[config.mk]
export PLATFORM = ihp-sg13g2
export DESIGN_NAME = metadata_queue_packager
export DESIGN_NICKNAME = d
export VERILOG_FILES = /design/src/rtl/eth_parser_pkg.sv /design/src/rtl/meta_sync_fifo.sv /design/src/rtl/metadata_queue_packager.sv
export SDC_FILE = /design/constraint.sdc
export NUM_CORES = 1
export LEC_CHECK = 0
export BUFFER_PORTS_ARGS = -buffer_cell sg13g2_buf_4
export CAP_MARGIN = 20
export CORE_ASPECT_RATIO = 0.5
export CORE_MARGIN = 25
export CORE_UTILIZATION = 64
export CTS_CLUSTER_DIAMETER = 30
export DETAILED_ROUTE_END_ITERATION = 6
export PLACE_DENSITY = 0.88
export RECOVER_POWER = 50
export SLEW_MARGIN = 40
export SYNTH_ARGS = -nofsm -noshare
export SYNTH_HDL_FRONTEND = slang
export SYNTH_SLANG_ARGS = --single-unit
[constraint.sdc]
create_clock -name clk -period 3.8 [get_ports clk]
set_clock_uncertainty 0.2 [all_clocks]
set_input_delay 0.19 -clock clk [delete_from_list [all_inputs] [get_ports clk]]
set_output_delay 0.19 -clock clk [all_outputs]
set_load 0.02 [all_outputs]
[src/rtl/eth_parser_pkg.sv]
// Shared Ethernet parser types: MAC/VLAN typedefs and the per-frame metadata record.
// ETH_META_TIMESTAMP_EN appends a 32-bit ts_start field to the record.
package eth_parser_pkg;

   localparam int META_MAX_VLAN = 2;
   localparam int VLAN_CNT_W    = $clog2(META_MAX_VLAN + 1);

   typedef logic [47:0] mac_addr_t;
   typedef logic [11:0] vlan_id_t;
`ifdef ETH_META_TIMESTAMP_EN
   typedef logic [31:0] ts_t;
`endif

   typedef struct packed {
      mac_addr_t                         dest_mac;
      mac_addr_t                         src_mac;
      logic [VLAN_CNT_W-1:0]             vlan_count;
      vlan_id_t [META_MAX_VLAN-1:0]      vlan_tags;
      logic                              vlan_ovf;
      logic                              is_ipv4;
      logic                              is_ipv6;
      logic                              is_arp;
      logic                              is_unknown;
`ifdef ETH_META_TIMESTAMP_EN
      ts_t                               ts_start;
`endif
   } eth_meta_rec_t;

endpackage

[src/rtl/meta_sync_fifo.sv]
// Generic single-clock FIFO with full/empty/level; reads are combinational from the head.
module meta_sync_fifo #(
   parameter int WIDTH = 8,
   parameter int DEPTH = 4
) (
   input  logic                     clk,
   input  logic                     rst,
   input  logic                     wr_en,
   input  logic [WIDTH-1:0]         wr_data,
   input  logic                     rd_en,
   output logic [WIDTH-1:0]         rd_data,
   output logic                     full,
   output logic                     empty,
   output logic [$clog2(DEPTH):0]   level
);

   localparam int AW = $clog2(DEPTH);
   localparam int LW = AW + 1;

   logic [WIDTH-1:0] mem [DEPTH];
   logic [AW-1:0]    wr_ptr;
   logic [AW-1:0]    rd_ptr;
   logic             wr_ok;
   logic             rd_ok;

   assign full    = (level == LW'(DEPTH));
   assign empty   = (level == '0);
   assign rd_ok   = rd_en && !empty;
   // A write into a full FIFO is legal only when the head leaves in the same cycle.
   assign wr_ok   = wr_en && (!full || rd_ok);
   assign rd_data = empty ? '0 : mem[rd_ptr];

   always_ff @(posedge clk) begin
      if (wr_ok) begin
         mem[wr_ptr] <= wr_data;
      end
   end

   always_ff @(posedge clk) begin
      if (rst) begin
         wr_ptr <= '0;
         rd_ptr <= '0;
         level  <= '0;
      end else begin
         if (wr_ok) begin
            wr_ptr <= wr_ptr + 1'b1;
         end
         if (rd_ok) begin
            rd_ptr <= rd_ptr + 1'b1;
         end
         case ({wr_ok, rd_ok})
            2'b10:   level <= level + 1'b1;
            2'b01:   level <= level - 1'b1;
            default: level <= level;
         endcase
      end
   end

endmodule

[src/rtl/metadata_queue_packager.sv]
// Per-frame metadata capture (MACs, stacked VLANs, protocol flags) queued onto a valid/ready stream.
// Optional ETH_META_TIMESTAMP_EN adds a free-running cycle counter latched at frame_start.
module metadata_queue_packager
   import eth_parser_pkg::*;
#(
   parameter int DEPTH    = 4,
   parameter int MAX_VLAN = META_MAX_VLAN,
   parameter int CNT_W    = 16
) (
   input  logic                    clk,
   input  logic                    rst,
   input  logic                    frame_start,
   input  logic                    frame_end,
   input  mac_addr_t               dest_mac,
   input  mac_addr_t               src_mac,
   input  logic                    vlan_tag_valid,
   input  vlan_id_t                vlan_tag,
   input  logic                    proto_valid,
   input  logic                    is_ipv4,
   input  logic                    is_ipv6,
   input  logic                    is_arp,
   input  logic                    is_unknown,
   output eth_meta_rec_t           m_metadata,
   output logic                    m_valid,
   input  logic                    m_ready,
   output logic [$clog2(DEPTH):0]  fifo_level,
   output logic [CNT_W-1:0]        drop_cnt,
   output logic [CNT_W-1:0]        abort_cnt
);

   localparam logic [0:0] ST_IDLE     = 1'b0;
   localparam logic [0:0] ST_IN_FRAME = 1'b1;

   function automatic logic [CNT_W-1:0] sat_inc(input logic [CNT_W-1:0] c);
      return (c == '1) ? c : c + 1'b1;
   endfunction

   logic [0:0]                    state_q;
   logic [VLAN_CNT_W-1:0]         vlan_count_q;
   logic                          vlan_ovf_q;
   vlan_id_t [META_MAX_VLAN-1:0]  tags_q;

   logic [VLAN_CNT_W-1:0]         cur_count;
   logic                          cur_ovf;
   vlan_id_t [META_MAX_VLAN-1:0]  cur_tags;

   logic          in_frame;
   logic          single_cycle;
   logic          accept_tag;
   logic          eval_push;
   logic          push;
   logic          pop;
   logic          drop;
   logic          abort;
   logic          fifo_full;
   logic          fifo_empty;
   eth_meta_rec_t rec;

`ifdef ETH_META_TIMESTAMP_EN
   ts_t ts_cnt_q;
   ts_t ts_start_q;
`endif

   assign in_frame     = (state_q == ST_IN_FRAME);
   assign single_cycle = !in_frame && frame_start && frame_end;
   assign accept_tag   = vlan_tag_valid && (in_frame || single_cycle);
   assign eval_push    = frame_end && (in_frame || frame_start);
   assign pop          = m_valid && m_ready;
   assign push         = eval_push && proto_valid && (!fifo_full || pop);
   assign drop         = eval_push && !push;
   assign abort        = in_frame && frame_start && !frame_end;

   // Tag view for the frame being closed, including a tag arriving alongside frame_end.
   always_comb begin
      cur_count = in_frame ? vlan_count_q : '0;
      cur_ovf   = in_frame ? vlan_ovf_q   : 1'b0;
      cur_tags  = in_frame ? tags_q       : '0;
      if (accept_tag) begin
         if (cur_count < VLAN_CNT_W'(MAX_VLAN)) begin
            for (int i = 0; i < META_MAX_VLAN; i++) begin
               if (VLAN_CNT_W'(i) == cur_count) begin
                  cur_tags[i] = vlan_tag;
               end
            end
            cur_count = cur_count + 1'b1;
         end else begin
            cur_ovf = 1'b1;
         end
      end
   end

   always_comb begin
      rec            = '0;
      rec.dest_mac   = dest_mac;
      rec.src_mac    = src_mac;
      rec.vlan_count = cur_count;
      rec.vlan_tags  = cur_tags;
      rec.vlan_ovf   = cur_ovf;
      rec.is_ipv4    = is_ipv4;
      rec.is_ipv6    = is_ipv6;
      rec.is_arp     = is_arp;
      rec.is_unknown = is_unknown;
`ifdef ETH_META_TIMESTAMP_EN
      rec.ts_start   = in_frame ? ts_start_q : ts_cnt_q;
`endif
   end

   always_ff @(posedge clk) begin
      if (rst) begin
         state_q      <= ST_IDLE;
         vlan_count_q <= '0;
         vlan_ovf_q   <= 1'b0;
         tags_q       <= '0;
         drop_cnt     <= '0;
         abort_cnt    <= '0;
      end else begin
         if (frame_start) begin
            vlan_count_q <= '0;
            vlan_ovf_q   <= 1'b0;
            tags_q       <= '0;
            state_q      <= single_cycle ? ST_IDLE : ST_IN_FRAME;
         end else if (in_frame) begin
            vlan_count_q <= cur_count;
            vlan_ovf_q   <= cur_ovf;
            tags_q       <= cur_tags;
            if (frame_end) begin
               state_q <= ST_IDLE;
            end
         end
         if (drop) begin
            drop_cnt <= sat_inc(drop_cnt);
         end
         if (abort) begin
            abort_cnt <= sat_inc(abort_cnt);
         end
      end
   end

`ifdef ETH_META_TIMESTAMP_EN
   always_ff @(posedge clk) begin
      if (rst) begin
         ts_cnt_q   <= '0;
         ts_start_q <= '0;
      end else begin
         ts_cnt_q <= ts_cnt_q + 1'b1;
         if (frame_start) begin
            ts_start_q <= ts_cnt_q;
         end
      end
   end
`endif

   meta_sync_fifo #(
      .WIDTH ($bits(eth_meta_rec_t)),
      .DEPTH (DEPTH)
   ) u_fifo (
      .clk     (clk),
      .rst     (rst),
      .wr_en   (push),
      .wr_data (rec),
      .rd_en   (m_ready),
      .rd_data (m_metadata),
      .full    (fifo_full),
      .empty   (fifo_empty),
      .level   (fifo_level)
   );

   assign m_valid = !fifo_empty;

endmodule
# After elaboration in Yosys (flattened, before gate mapping)
# Memory sizes are Yosys's and may differ from the RTL's. A register that Yosys moved wholly into a read port is not among the register bits.
# Index checks and enable logic that the tools add are counted.
[op_classes]
n_addsub = 7
magnitude_cmp = 1
eq_ne = 6
n_mux = 21
bitwise = 2
n_reduce_logical = 25
[op_table]
columns = ["op", "count"]
rows = [
  ["$mux 127", 1],
  ["$mux 24", 3],
  ["$add 16x1->16 const B", 2],
  ["$eq 16x16->1 const B", 2],
  ["$mux 12", 2],
  ["$logic_and 1x1->1", 11],
  ["$mux 2", 5],
  ["$mux 1", 9],
  ["$add 2x1->2 const B", 3],
  ["$pmux 3 s2", 1],
  ["$logic_not 1->1", 5],
  ["$reduce_and 2->1", 2],
  ["$add 3x1->3 const B", 1],
  ["$eq 3x3->1 const B", 1],
  ["$logic_not 3->1", 1],
  ["$logic_or 1x1->1", 3],
  ["$sub 3x1->3 const B", 1],
  ["$eq 1x2->1 const A", 1],
  ["$eq 2x1->1 const B", 1],
  ["$eq 2x2->1 const B", 1],
  ["$logic_not 2->1", 1],
  ["$lt 2x2->1 const B", 1],
  ["$not 1->1", 2],
  ["$reduce_bool 2->1", 1],
  ["$reduce_or 2->1", 1],
]
[word_totals]
ff_bits = 67
ramBits = 508
mem_count = 1
[memory_table]
columns = ["memory", "depth", "word_bits", "rd", "rd_ports_with_merged_regs", "write_ports", "line_no", "text"]
rows = [
  ["u_fifo.mem", 4, 127, 1, 1, 1, "meta_sync_fifo.sv:20", "logic [WIDTH-1:0] mem [DEPTH];"],
]

# Longest topological paths before layout
# Gate-level depths: netlist (run 1).
[logic_depth]
word_depth = 8
depth_mapped = 9
mapped_depth_nobuf = 4

# Modules after synthesis
# Synthesis (run 1) repeated with hierarchy kept, for this count alone.
[hier_totals]
cells_unflattened = 1844
hier_area_um2 = 49930.0
[by_module_without_submodules]
columns = ["mod", "n_inst", "cells_per_inst", "area_each_um2", "seq_area_each_um2"]
rows = [
  ["meta_sync_fifo", 1, 1436, 43848.6, 25327.2],
  ["metadata_queue_packager", 1, 408, 6081.4, 2939.3],
]

# Worst setup path before layout (run 1)
# OpenSTA, ideal clock, no wires.
[synth_timing]
kind = "flip-flop to flip-flop"
start = "reg drop_cnt[2]"
end = "reg drop_cnt[14]"
setup_ps = 122
arrival_time_ps = 1163
required_time_ps = 3478
setup_slack_ps = 2315
path_stages_with_launch = 7
n_path_buf = 2
path_cell_list = "dfrbpq_1 buf_4 and4_1 nand4_1 buf_4 nor4_1 mux2_1"
[synth_between]
elab_chain_len = 3
elab_cells_between_ends = 4
cone_classes = "add/sub (1); eq/ne (1); bitwise (1); reduce/logical (1)"
[synth_lines]
columns = ["element", "line_no", "text"]
rows = [
  ["start: declaration", "metadata_queue_packager.sv:27", "output logic [CNT_W-1:0] drop_cnt,"],
  ["start signal: assignment", "metadata_queue_packager.sv:131", "drop_cnt <= sat_inc(drop_cnt);"],
  ["branches (longest 3 deep; another with $add 16x1->16)", "-", ""],
]
# Several ways; the timed one is not identified.
# A chain may end at the register's enable or synchronous reset.

# Final worst setup path (run 1)
[layout_timing]
start = "in frame_start"
end = "mem u_fifo.mem[1][113] (netlist bit)"
[layout_between]
elab_chain_len = 7
[layout_lines]
columns = ["element", "line_no", "text"]
rows = [
  ["start: declaration", "metadata_queue_packager.sv:12", "input logic frame_start,"],
  ["$logic_or 1x1->1", "metadata_queue_packager.sv:67", "assign eval_push = frame_end && (in_frame || frame_start);"],
  ["$logic_and 1x1->1", "metadata_queue_packager.sv:67", ""],
  ["$logic_and 1x1->1 (2 in series)", "metadata_queue_packager.sv:69", "assign push = eval_push && proto_valid && (!fifo_full || pop);"],
  ["$logic_and 1x1->1", "meta_sync_fifo.sv:30", "assign wr_ok = wr_en && (!full || rd_ok);"],
  ["$mux 1", "meta_sync_fifo.sv:34", "if (wr_ok) begin"],
  ["$mux 1 (implied by the code)", "meta_sync_fifo.sv:35", "mem[wr_ptr] <= wr_data;"],
  ["end: declaration", "meta_sync_fifo.sv:20", ""],
]
# Every way passes these cells.

==> results.tsv, run 1 <==
metric	value	unit
ys_ff_latch	577	
synth_compound_area_share	1.61	%
portBuffers	281	
clk_pin_slew_worst_paths	0.02	ns
hold_violations	0	
yosysWarnings	1	
fin_crit	2.72	ns
max_freq	368	MHz
final_cell_mix	dfrbpq_1, tiehi, mux2_1, buf_1, buf_4	
ant_nets	0	
cts_buffers	127	
drv_fanout	1	
ir_drop	8.82	mV
rows	52	
gr-usage-all-layers	11.6	%
crit_type	primary input to flop	
crit_path_end_kind	flop	
synth_comb_area_leader	multiplexers	
synth-seq-area-share	55.5	%
grt_pass1_vias	19700	
gp_congestion	0.502	
crit_arrival	2.73	ns
synth_area	50900	sq um
insertion_delay	0.33	ns
grt_max_degree	17	
rsz0062_at_grt	false	
cts.sinks	577	
dieArea	112000	sq um
synth_cells	1921	
nFillCells	2262	
slew-limit-headroom	70.6	%
start_util	65.0	%
critPathMaxFanout	8	
power.leakage	1430	nW
ys_types	35	
tritoncts	built	
finalNetCount	3158	
die_w	449	um
hold_path_class	flop to flop	
diodes	0	
r2r_cells	7	
htree_levels	4	
power.density	285	nW/um^2
violations	fanout limit	
drtIter0Drc	1297	
dp_hpwl	67900	um
setup_viol	0	
clockRootBuffer	buf_16	
clockBufferDepth	3	
timing.hold.ws	0.106	ns
postCtsSetupRepairBufs	0	
status	finished with violations	
worstPathRequired	3.81	ns
drt_wl_total	103000	um
fin_crit_sh	71.6	%
critPathLaunchType	primary input	
hold_end	vlan_ovf_q$_SDFFE_PP0P_	
maxSlewViolCount	0	
vias	18500	
reg2reg_from	in_frame$_SDFF_PP0_	
grt_pass1_wl	154000	um
via_per_inst	5.92	
antenna_found_initial	0	
globalRoute.totalOverflow	0	
wl_per_cell	32.9	um
min-delay-start	vlan_ovf_q$_SDFFE_PP0P_	
min_path_cells	2	
drc	0	
syn_area_per_cell	26.5	sq um
synth-xor-area-share	0.0570	%
r2r_setup_slack	1.21	ns
firstDrtPassIters	5	
fin_setup_tns	0	ns
fp.coreArea	78300	sq um
dieHeight	249	um
critPathLaunch	frame_start	
taps	0	
drv_cap	0	
r2r_end	u_fifo.mem[1][113]$_DFFE_PP_	
synth-simple-area-share	6.21	%
syn_to_final_growth	29.3	%
synth.mux.area_fraction	30.0	%
ioPinCount	282	
drive_gt1_share	13.1	%
worstMarginPinSlew	0.738	ns
## power breakdown
part	internal, W	switching, W
Clock	0.00567	0.00241
Combinational	0.000774	0.000465
Sequential	0.00914	0.000274
## layout make-up
| class | count | area [sq um] | share of cell area (%) |
|---|---|---|---|
| clock buffer | 156 | 6660 | 10.1 |
| tie | 577 | 4190 | 6.36 |
| timing repair buffer | 588 | 6830 | 10.4 |
| clock inverter | 60 | 472 | 0.716 |
| multi-input combinational | 1132 | 19200 | 29.2 |
| inverter | 36 | 196 | 0.298 |
| sequential | 577 | 28300 | 42.9 |
## what timing repair did
| item | 4_1_cts | 5_1_grt |
|---|---|---|
| hold buffers | 118 | 0 |
| endpoints found under the hold margin | 451 | 0 |
| gates resized for setup | 0 | 0 |
## routing by layer
| metal | vias to the layer above | wire length, um | global-route usage, % |
|---|---|---|---|
| Metal2 | 8802 | 61900 | 32.7 |
| Metal1 | 9261 | - | - |
| Metal5 | - | 10 | 0 |
| Metal4 | 4 | 2910 | 0.257 |
| Metal3 | 431 | 37900 | 15.5 |
## sequential cells by signal, summed over array words and instances (netlist names), named ones only
signal and count:
abort_cnt 16, drop_cnt 16, in_frame 1, tags_q 24
u_fifo.level 3, u_fifo.mem 508, u_fifo.rd_ptr 2, u_fifo.wr_ptr 2
vlan_count_q 2, vlan_ovf_q 1
## worst max-delay path, cell delays in order
cell           delay [ns]
dlygate4sd3_1        0.35
buf_1                0.16
o21ai_1              0.18
buf_1                0.16
nor2_1               0.24
nand4_1              0.68
buf_1                0.34
buf_1                0.25
mux2_1               0.19
## synth_stat cells, drive strengths merged
library cell	n	area, sq um
nand2b	16	145
mux4	127	4840
xor2	2	29.0
nand3b	2	25.4
tiehi	1	7.26
or3	5	63.5
mux2	574	10400
buf	175	3180
nand2	41	298
a22oi	2	21.7
nor3	10	98.0
or4	5	72.6
and2	158	1430
inv	36	196
nor2	31	232
nand4	15	163
a21oi	40	363
nor2b	23	212
nor4	14	174
nand3	12	109
dfrbpq	577	28300
and3	2	25.4
a21o	3	38.1
or2	4	36.3
o21ai	36	327
a221oi	5	72.6
and4	5	72.6
## cell families (layout without fill, tap and decap cells)
family                 Yosys count  in the layout
buffers and inverters          211            840
AND/OR/NAND/NOR                343            343
other                            1            577
multiplexers                   701            701
AO/OA/AOI/OAI                   86             86
XOR/XNOR                         2              2
flip-flops                     577            577
## how the worst max path moves through the flow
| stage | endpoint | slack, ns |
|---|---|---|
| finish | u_fifo.mem[1][113]$_DFFE_PP_ | 1.08 |
| global route | m_metadata[121] | 0.89 |
| CTS | m_metadata[121] | 1.09 |
| detailed placement | u_fifo.mem[3][109]$_DFFE_PP_ | 1.30 |
| global placement | u_fifo.mem[1][80]$_DFFE_PP_ | 1.33 |
| floorplan | drop_cnt[14]$_SDFFE_PP0P_ | 2.32 |
## through the flow
stage | util [%] | instance area, sq um | power (W) | cells | setup slack, ns
2_1_floorplan | - | 55100 | 0.0102 | 2497 | 2.32
3_3_place_gp | 73.3 | 57400 | 0.0105 | 2792 | 1.33
3_5_place_dp | 73.3 | 57400 | 0.0106 | 2792 | 1.30
4_1_cts | 84.8 | 66400 | 0.0187 | 3126 | 1.09
5_1_grt | 84.1 | 65900 | 0.0192 | 3126 | 0.893
6_report | 84.1 | 65900 | 0.0187 | 3126 | 1.08
Note: power is estimated with default switching activity, not from simulation.
==> inputs of run 2 (changes only) <==
- CORE_UTILIZATION: 64 -> 53
- PLACE_DENSITY: 0.88 -> 0.78
- clock period: 3.8 -> 2.5 ns (I/O delays scaled with it)
==> run 2 against run 1 <==
The run still ends with fanout limit unresolved. First-iteration DRC count shrank 46%. Sequential cell count is the same. Non-clock buffer count grew 25. Largest power group is now clock. Highest routed layer is now Metal4.
==> results.tsv, run 2 (same netlist as run 1, synthesis figures left out) <==
metric	value	unit	change
status	finished with violations		unchanged
violations	fanout limit		unchanged
comb_power_share	6.0	%	was 6.6%
diodes	0		unchanged
worstMarginPinSlew	0.489	ns	was 0.738 ns
rsz0062_at_grt	false		unchanged
reg2reg_from	in_frame$_SDFF_PP0_		unchanged
antenna_found_initial	0		unchanged
start_util	54.0	%	was 65.0%
gp_congestion	0.521		was 0.502
maxSlewViolCount	0		unchanged
dr_wl_metal4	1240	um	was 2910 um
worstPathRequired	2.17	ns	was 3.81 ns
finalNetCount	3219		was 3158
ioPinCount	282		unchanged
r2r_cells	7		unchanged
drt_wl_total	96100	um	was 103000 um
wl_per_cell	30.2	um	was 32.9 um
drv_cap	0		unchanged
nFillCells	3570		was 2262
htree_levels	5		was 4
grt_max_degree	17		unchanged
drv_fanout	1		unchanged
hold_path_class	primary input to flop		was flop to flop
gr-usage-all-layers	9.42	%	was 11.6%
critPathMaxFanout	8		unchanged
max_freq	461	MHz	
hold_violations	0		unchanged
drc	0		unchanged
hold_end	abort_cnt[4]$_SDFFE_PP0P_		was vlan_ovf_q$_SDFFE_PP0P_
power.leakage	2300	nW	was 1430 nW
final_cell_mix	dfrbpq_1, tiehi, mux2_1, buf_4, buf_1		was dfrbpq_1, tiehi, mux2_1, buf_1, buf_4
clockBufferDepth	4		was 3
globalRoute.totalOverflow	0		unchanged
critPathLaunchType	flop		was primary input
taps	0		unchanged
timing.hold.ws	0.0879	ns	was 0.106 ns
die_w	488	um	was 449 um
internal-power	0.0264	W	was 0.0156 W
dp_hpwl	68600	um	was 67900 um
postCtsSetupRepairBufs	0		unchanged
dieArea	131000	sq um	was 112000 sq um
p_sw	0.00509	W	was 0.00315 W
r2r_setup_slack	0.38	ns	was 1.21 ns
reg.largest.list	u_fifo.mem (508), tags_q (24)		unchanged
grt_pass1_vias	19600		was 19700
cts.sinks	577		unchanged
fin_crit_sh	86.8	%	
portBuffers	281		unchanged
vias	17700		was 18500
grt_pass1_wl	148000	um	was 154000 um
r2r_end	u_fifo.mem[3][46]$_DFFE_PP_		was u_fifo.mem[1][113]$_DFFE_PP_
setup_viol	0		unchanged
min-delay-start	rst		was vlan_ovf_q$_SDFFE_PP0P_
fp.coreArea	94300	sq um	was 78300 sq um
crit_path_end_kind	primary output		was flop
drtIter0Drc	703		was 1297
fin_setup_tns	0	ns	unchanged
syn_to_final_growth	34.4	%	was 29.3%
seqPwrFrac	45.4	%	was 50.2%
crit_arrival	1.85	ns	was 2.73 ns
max_flop_register	u_fifo.mem		unchanged
insertion_delay	0.38	ns	was 0.33 ns
cts_buffers	163		was 127
via_per_inst	5.56		was 5.92
total_power	0.0315	W	was 0.0187 W
ir_drop	5.29	mV	was 8.82 mV
fin_crit	2.17	ns	
crit_type	flop to primary output		was primary input to flop
slew-limit-headroom	80.5	%	was 70.6%
ant_nets	0		unchanged
firstDrtPassIters	4		was 5
rows	57		was 52
min_path_cells	3		was 2
drive_gt1_share	15.5	%	was 13.1%
tritoncts	built		unchanged
swShare	16.2	%	was 16.8%
largest_reg_flops	508		unchanged
wl_metal2	55600	um	was 61900 um
dieHeight	269	um	was 249 um
pwr-share-clk	48.6	%	was 43.1%
route.metal3.wl	39300	um	was 37900 um
clk_pin_slew_worst_paths	0.02	ns	about the same
power.density	460	nW/um^2	was 285 nW/um^2
clockRootBuffer	buf_16		unchanged
## run 2: stage by stage
stage               cells  utilization (%)  cell area [sq um]  setup WS (ns)
floorplan            2497                -              55100           1.02
global placement     2813             61.2              57700          0.518
detailed placement   2813             61.2              57700          0.507
CTS                  3186             73.0              68800          0.190
global route         3186             72.5              68400         0.0867
finish               3186             72.5              68400          0.330
## run 2: power groups by stage
| stage | sequential [W] | clock (W) | combinational [W] |
|---|---|---|---|
| floorplan | 0.0142 | 0 | 0.00134 |
| global placement | 0.0143 | 0 | 0.00168 |
| detailed placement | 0.0144 | 0 | 0.00172 |
| CTS | 0.0143 | 0.0154 | 0.00188 |
| global route | 0.0144 | 0.0158 | 0.00204 |
| finish | 0.0143 | 0.0153 | 0.00188 |
## run 2: metal layers
metal   GRT usage, %  vias up  part of all wire [%]
Metal1             -     9384                     -
Metal2          24.3     8125                    58
Metal3          14.3      191                    41
Metal4        0.0953        0                   1.3
Metal5             0        -                     0
## run 2: worst max-delay path by stage
stage | startpoint | end | depth (start not counted)
2_1_floorplan | drop_cnt[2]$_SDFFE_PP0P_ | drop_cnt[14]$_SDFFE_PP0P_ | 6
3_3_place_gp | in_frame$_SDFF_PP0_ | u_fifo.mem[0][111]$_DFFE_PP_ | 6
3_5_place_dp | in_frame$_SDFF_PP0_ | u_fifo.mem[0][117]$_DFFE_PP_ | 6
4_1_cts | u_fifo.level[1]$_SDFFE_PP0P_ | m_metadata[58] | 7
5_1_grt | u_fifo.level[1]$_SDFFE_PP0P_ | m_metadata[58] | 7
6_report | u_fifo.level[1]$_SDFFE_PP0P_ | m_metadata[54] | 7
## run 2: area by class of cell
cell class              count  area [sq um]  area share [%]
inverters                  36           196           0.286
repair buffers            613          7430            10.9
multi-input cells        1132         19200            28.1
flip-flops and latches    577         28300            41.3
tie cells                 577          4190            6.12
clock buffers             201          8770            12.8
clock inverters            50           339           0.496
## run 2: worst max-delay path, stage by stage (launching register included)
cell and delay [ns]:
dfrbpq_1 0.19, buf_1 0.16, or3_1 0.29, buf_2 0.20, buf_1 0.17, buf_1 0.20
and2_1 0.14, buf_4 0.11
## run 2: timing repair
item	in CTS	in global routing
hold buffers	122	0
resized for setup	0	0
hold endpoints to repair	564	0
==> inputs of run 3 (changes only) <==
- CORE_UTILIZATION: 53 -> 59
- PLACE_DENSITY: 0.78 -> 0.82
- clock period: 2.5 -> 2 ns (I/O delays scaled with it)
==> run 3 against run 2 <==
Combinational power is 27% higher. The run still ends with fanout limit unresolved. Register-to-register slack worse by 0.25 ns. Critical endpoint is now u_fifo.mem[2][116]$_DFFE_PP_. Clock-buffer cell count decreased by 45. Worst hold slack better by 0.0028 ns. Global-route usage up 0.97 points. Total power is 12% higher.
==> results.tsv, run 3 (same netlist as run 1, synthesis figures left out) <==
metric	value	unit	change
status	finished with violations		unchanged
violations	fanout limit		unchanged
worst-path-buf-inv	5		unchanged
rows	54		was 57
finalNetCount	3198		was 3219
maxSlewViolCount	0		unchanged
power.leakage	1770	nW	was 2300 nW
ant_nets	0		unchanged
taps	0		unchanged
clockBufferDepth	3		was 4
drv_cap	0		unchanged
grt_pass1_vias	19500		was 19600
insertion_delay	0.33	ns	was 0.38 ns
hold_violations	0		unchanged
dr_wl_metal4	2120	um	was 1240 um
hold_path_class	flop to flop		was primary input to flop
grt_max_degree	17		unchanged
crit_type	primary input to flop		was flop to primary output
setup_viol	0		unchanged
max_freq	520	MHz	
worstPathRequired	2.01	ns	was 2.17 ns
reg.largest.list	u_fifo.mem (508), tags_q (24)		unchanged
globalRoute.totalOverflow	0		unchanged
critPathLaunchType	primary input		was flop
critical_path.cell_chain	dlygate4sd3_1 -> buf_4 -> o21ai_1 -> nor2_1 -> nand4_1 -> buf_1 -> buf_4 -> buf_1 -> mux2_1		was buf_1 -> or3_1 -> buf_2 -> buf_1 -> buf_1 -> and2_1 -> buf_4
htree_levels	4		was 5
die_w	465	um	was 488 um
fin_setup_tns	0	ns	unchanged
syn_to_final_growth	30.9	%	was 34.4%
crit_path_end_kind	flop		was primary output
firstDrtPassIters	4		unchanged
dieArea	120000	sq um	was 131000 sq um
wl_metal2	56900	um	was 55600 um
fin_crit_sh	96.1	%	
critPathTopFamily	buffers and inverters		unchanged
drtIter0Drc	891		was 703
grt_pass1_wl	147000	um	was 148000 um
start_util	60.2	%	was 54.0%
cp_slowest_stage_delay	0.37	ns	was 0.29 ns
clockRootBuffer	buf_16		unchanged
max_flop_register	u_fifo.mem		unchanged
crit_arrival	1.94	ns	was 1.85 ns
rsz0062_at_grt	false		unchanged
layout_commonest_cell	tiehi		
route.metal3.wl	38200	um	was 39300 um
ir_drop	9.54	mV	was 5.29 mV
drv_fanout	1		unchanged
cts.sinks	577		unchanged
portBuffers	281		unchanged
worstMarginPinSlew	0.557	ns	was 0.489 ns
drt_wl_total	97300	um	was 96100 um
gp_congestion	0.507		was 0.521
via_per_inst	5.68		was 5.56
gr-usage-all-layers	10.4	%	was 9.42%
critPathMaxFanout	8		unchanged
timing.hold.ws	0.0907	ns	was 0.0879 ns
clk_pin_slew_worst_paths	0.02	ns	about the same
diodes	0		unchanged
tritoncts	built		unchanged
fp.coreArea	84700	sq um	was 94300 sq um
drive_gt1_share	15.7	%	was 15.5%
drc	0		unchanged
wl_per_cell	30.8	um	was 30.2 um
power.density	530	nW/um^2	was 460 nW/um^2
cp_slowest_cell	dlygate4sd3_1		was or3_1
antenna_found_initial	0		unchanged
vias	17900		was 17700
slew-limit-headroom	77.8	%	was 80.5%
fin_crit	1.92	ns	
largest_reg_flops	508		unchanged
dieHeight	258	um	was 269 um
cts_buffers	127		was 163
final_cell_mix	tiehi, dfrbpq_1, mux2_1, buf_4, buf_1		was dfrbpq_1, tiehi, mux2_1, buf_4, buf_1
ioPinCount	282		unchanged
dp_hpwl	68400	um	was 68600 um
==> run 3: changes by cell type in the layout (fill, tap and decap cells not counted), moves of 6 or more <==
cell | before | now
buf_16 | 185 | 134
inv_4 | 6 | 12
buf_1 | 225 | 202
buf_2 | 15 | 36
buf_8 | 19 | 34
buf_4 | 248 | 257
==> run 3: path summary, 6_finish.rpt <==
check | start | cells after the start | to | slack [ns]
setup / recovery | frame_start | 9 | u_fifo.mem[2][116]$_DFFE_PP_ | 0.08
hold reg to reg | vlan_ovf_q$_SDFFE_PP0P_ | 2 | vlan_ovf_q$_SDFFE_PP0P_ | 0.09
hold / removal | vlan_ovf_q$_SDFFE_PP0P_ | 2 | vlan_ovf_q$_SDFFE_PP0P_ | 0.09
setup reg to reg | in_frame$_SDFF_PP0_ | 7 | u_fifo.mem[2][116]$_DFFE_PP_ | 0.13
==> run 3: through the flow <==
step	cells	setup slack, ns	power, W	cell area (sq um)	utilization, %
6_report	3160	0.0786	0.0353	66700	78.7
2_1_floorplan	2497	0.515	0.0194	55100	-
5_1_grt	3160	0.00151	0.0361	66700	78.7
3_3_place_gp	2828	0.300	0.0200	58100	68.6
4_1_cts	3159	0.00257	0.0353	67100	79.2
3_5_place_dp	2828	0.239	0.0201	58100	68.6
==> run 3: report_power, final <==
group | switching [W] | internal (W)
Clock | 0.00444 | 0.0106
Combinational | 0.000878 | 0.00150
Sequential | 0.000493 | 0.0174
Total | 0.00581 | 0.0295
==> run 3: layer usage <==
layer,part of all wire (%),vias up,GRT usage (%)
Metal1,-,9342,-
Metal2,59,8339,27.7
Metal3,39,265,15.0
Metal4,2.2,0,0.304
Metal5,0,-,0
==> run 3: what timing repair did <==
action | 4_1_cts | 5_1_grt
cloned | 0 | 0
pin swaps | 0 | 1
endpoints found under the setup margin | 13 | 43
setup buffers | 0 | 1
gates resized for setup | 2 | 10
hold endpoints to repair | 551 | 0
hold buffers | 121 | 0
==> run 3: area by class of cell <==
cell class	instances	area [sq um]
clock inverter	54	392
inverter	36	196
timing repair buffer	628	7780
fill	2852	18000
clock buffer	156	6600
tie	577	4190
sequential	577	28300
multi-input combinational	1132	19200
==> run 3: tightest hold or removal path: cells and delay by family (launching register included) <==
| kind | cells | cell delay (ns) |
|---|---|---|
| buf+inv | 1 | 0.03 |
| compound gates | 1 | 0.05 |
| flops | 1 | 0.17 |
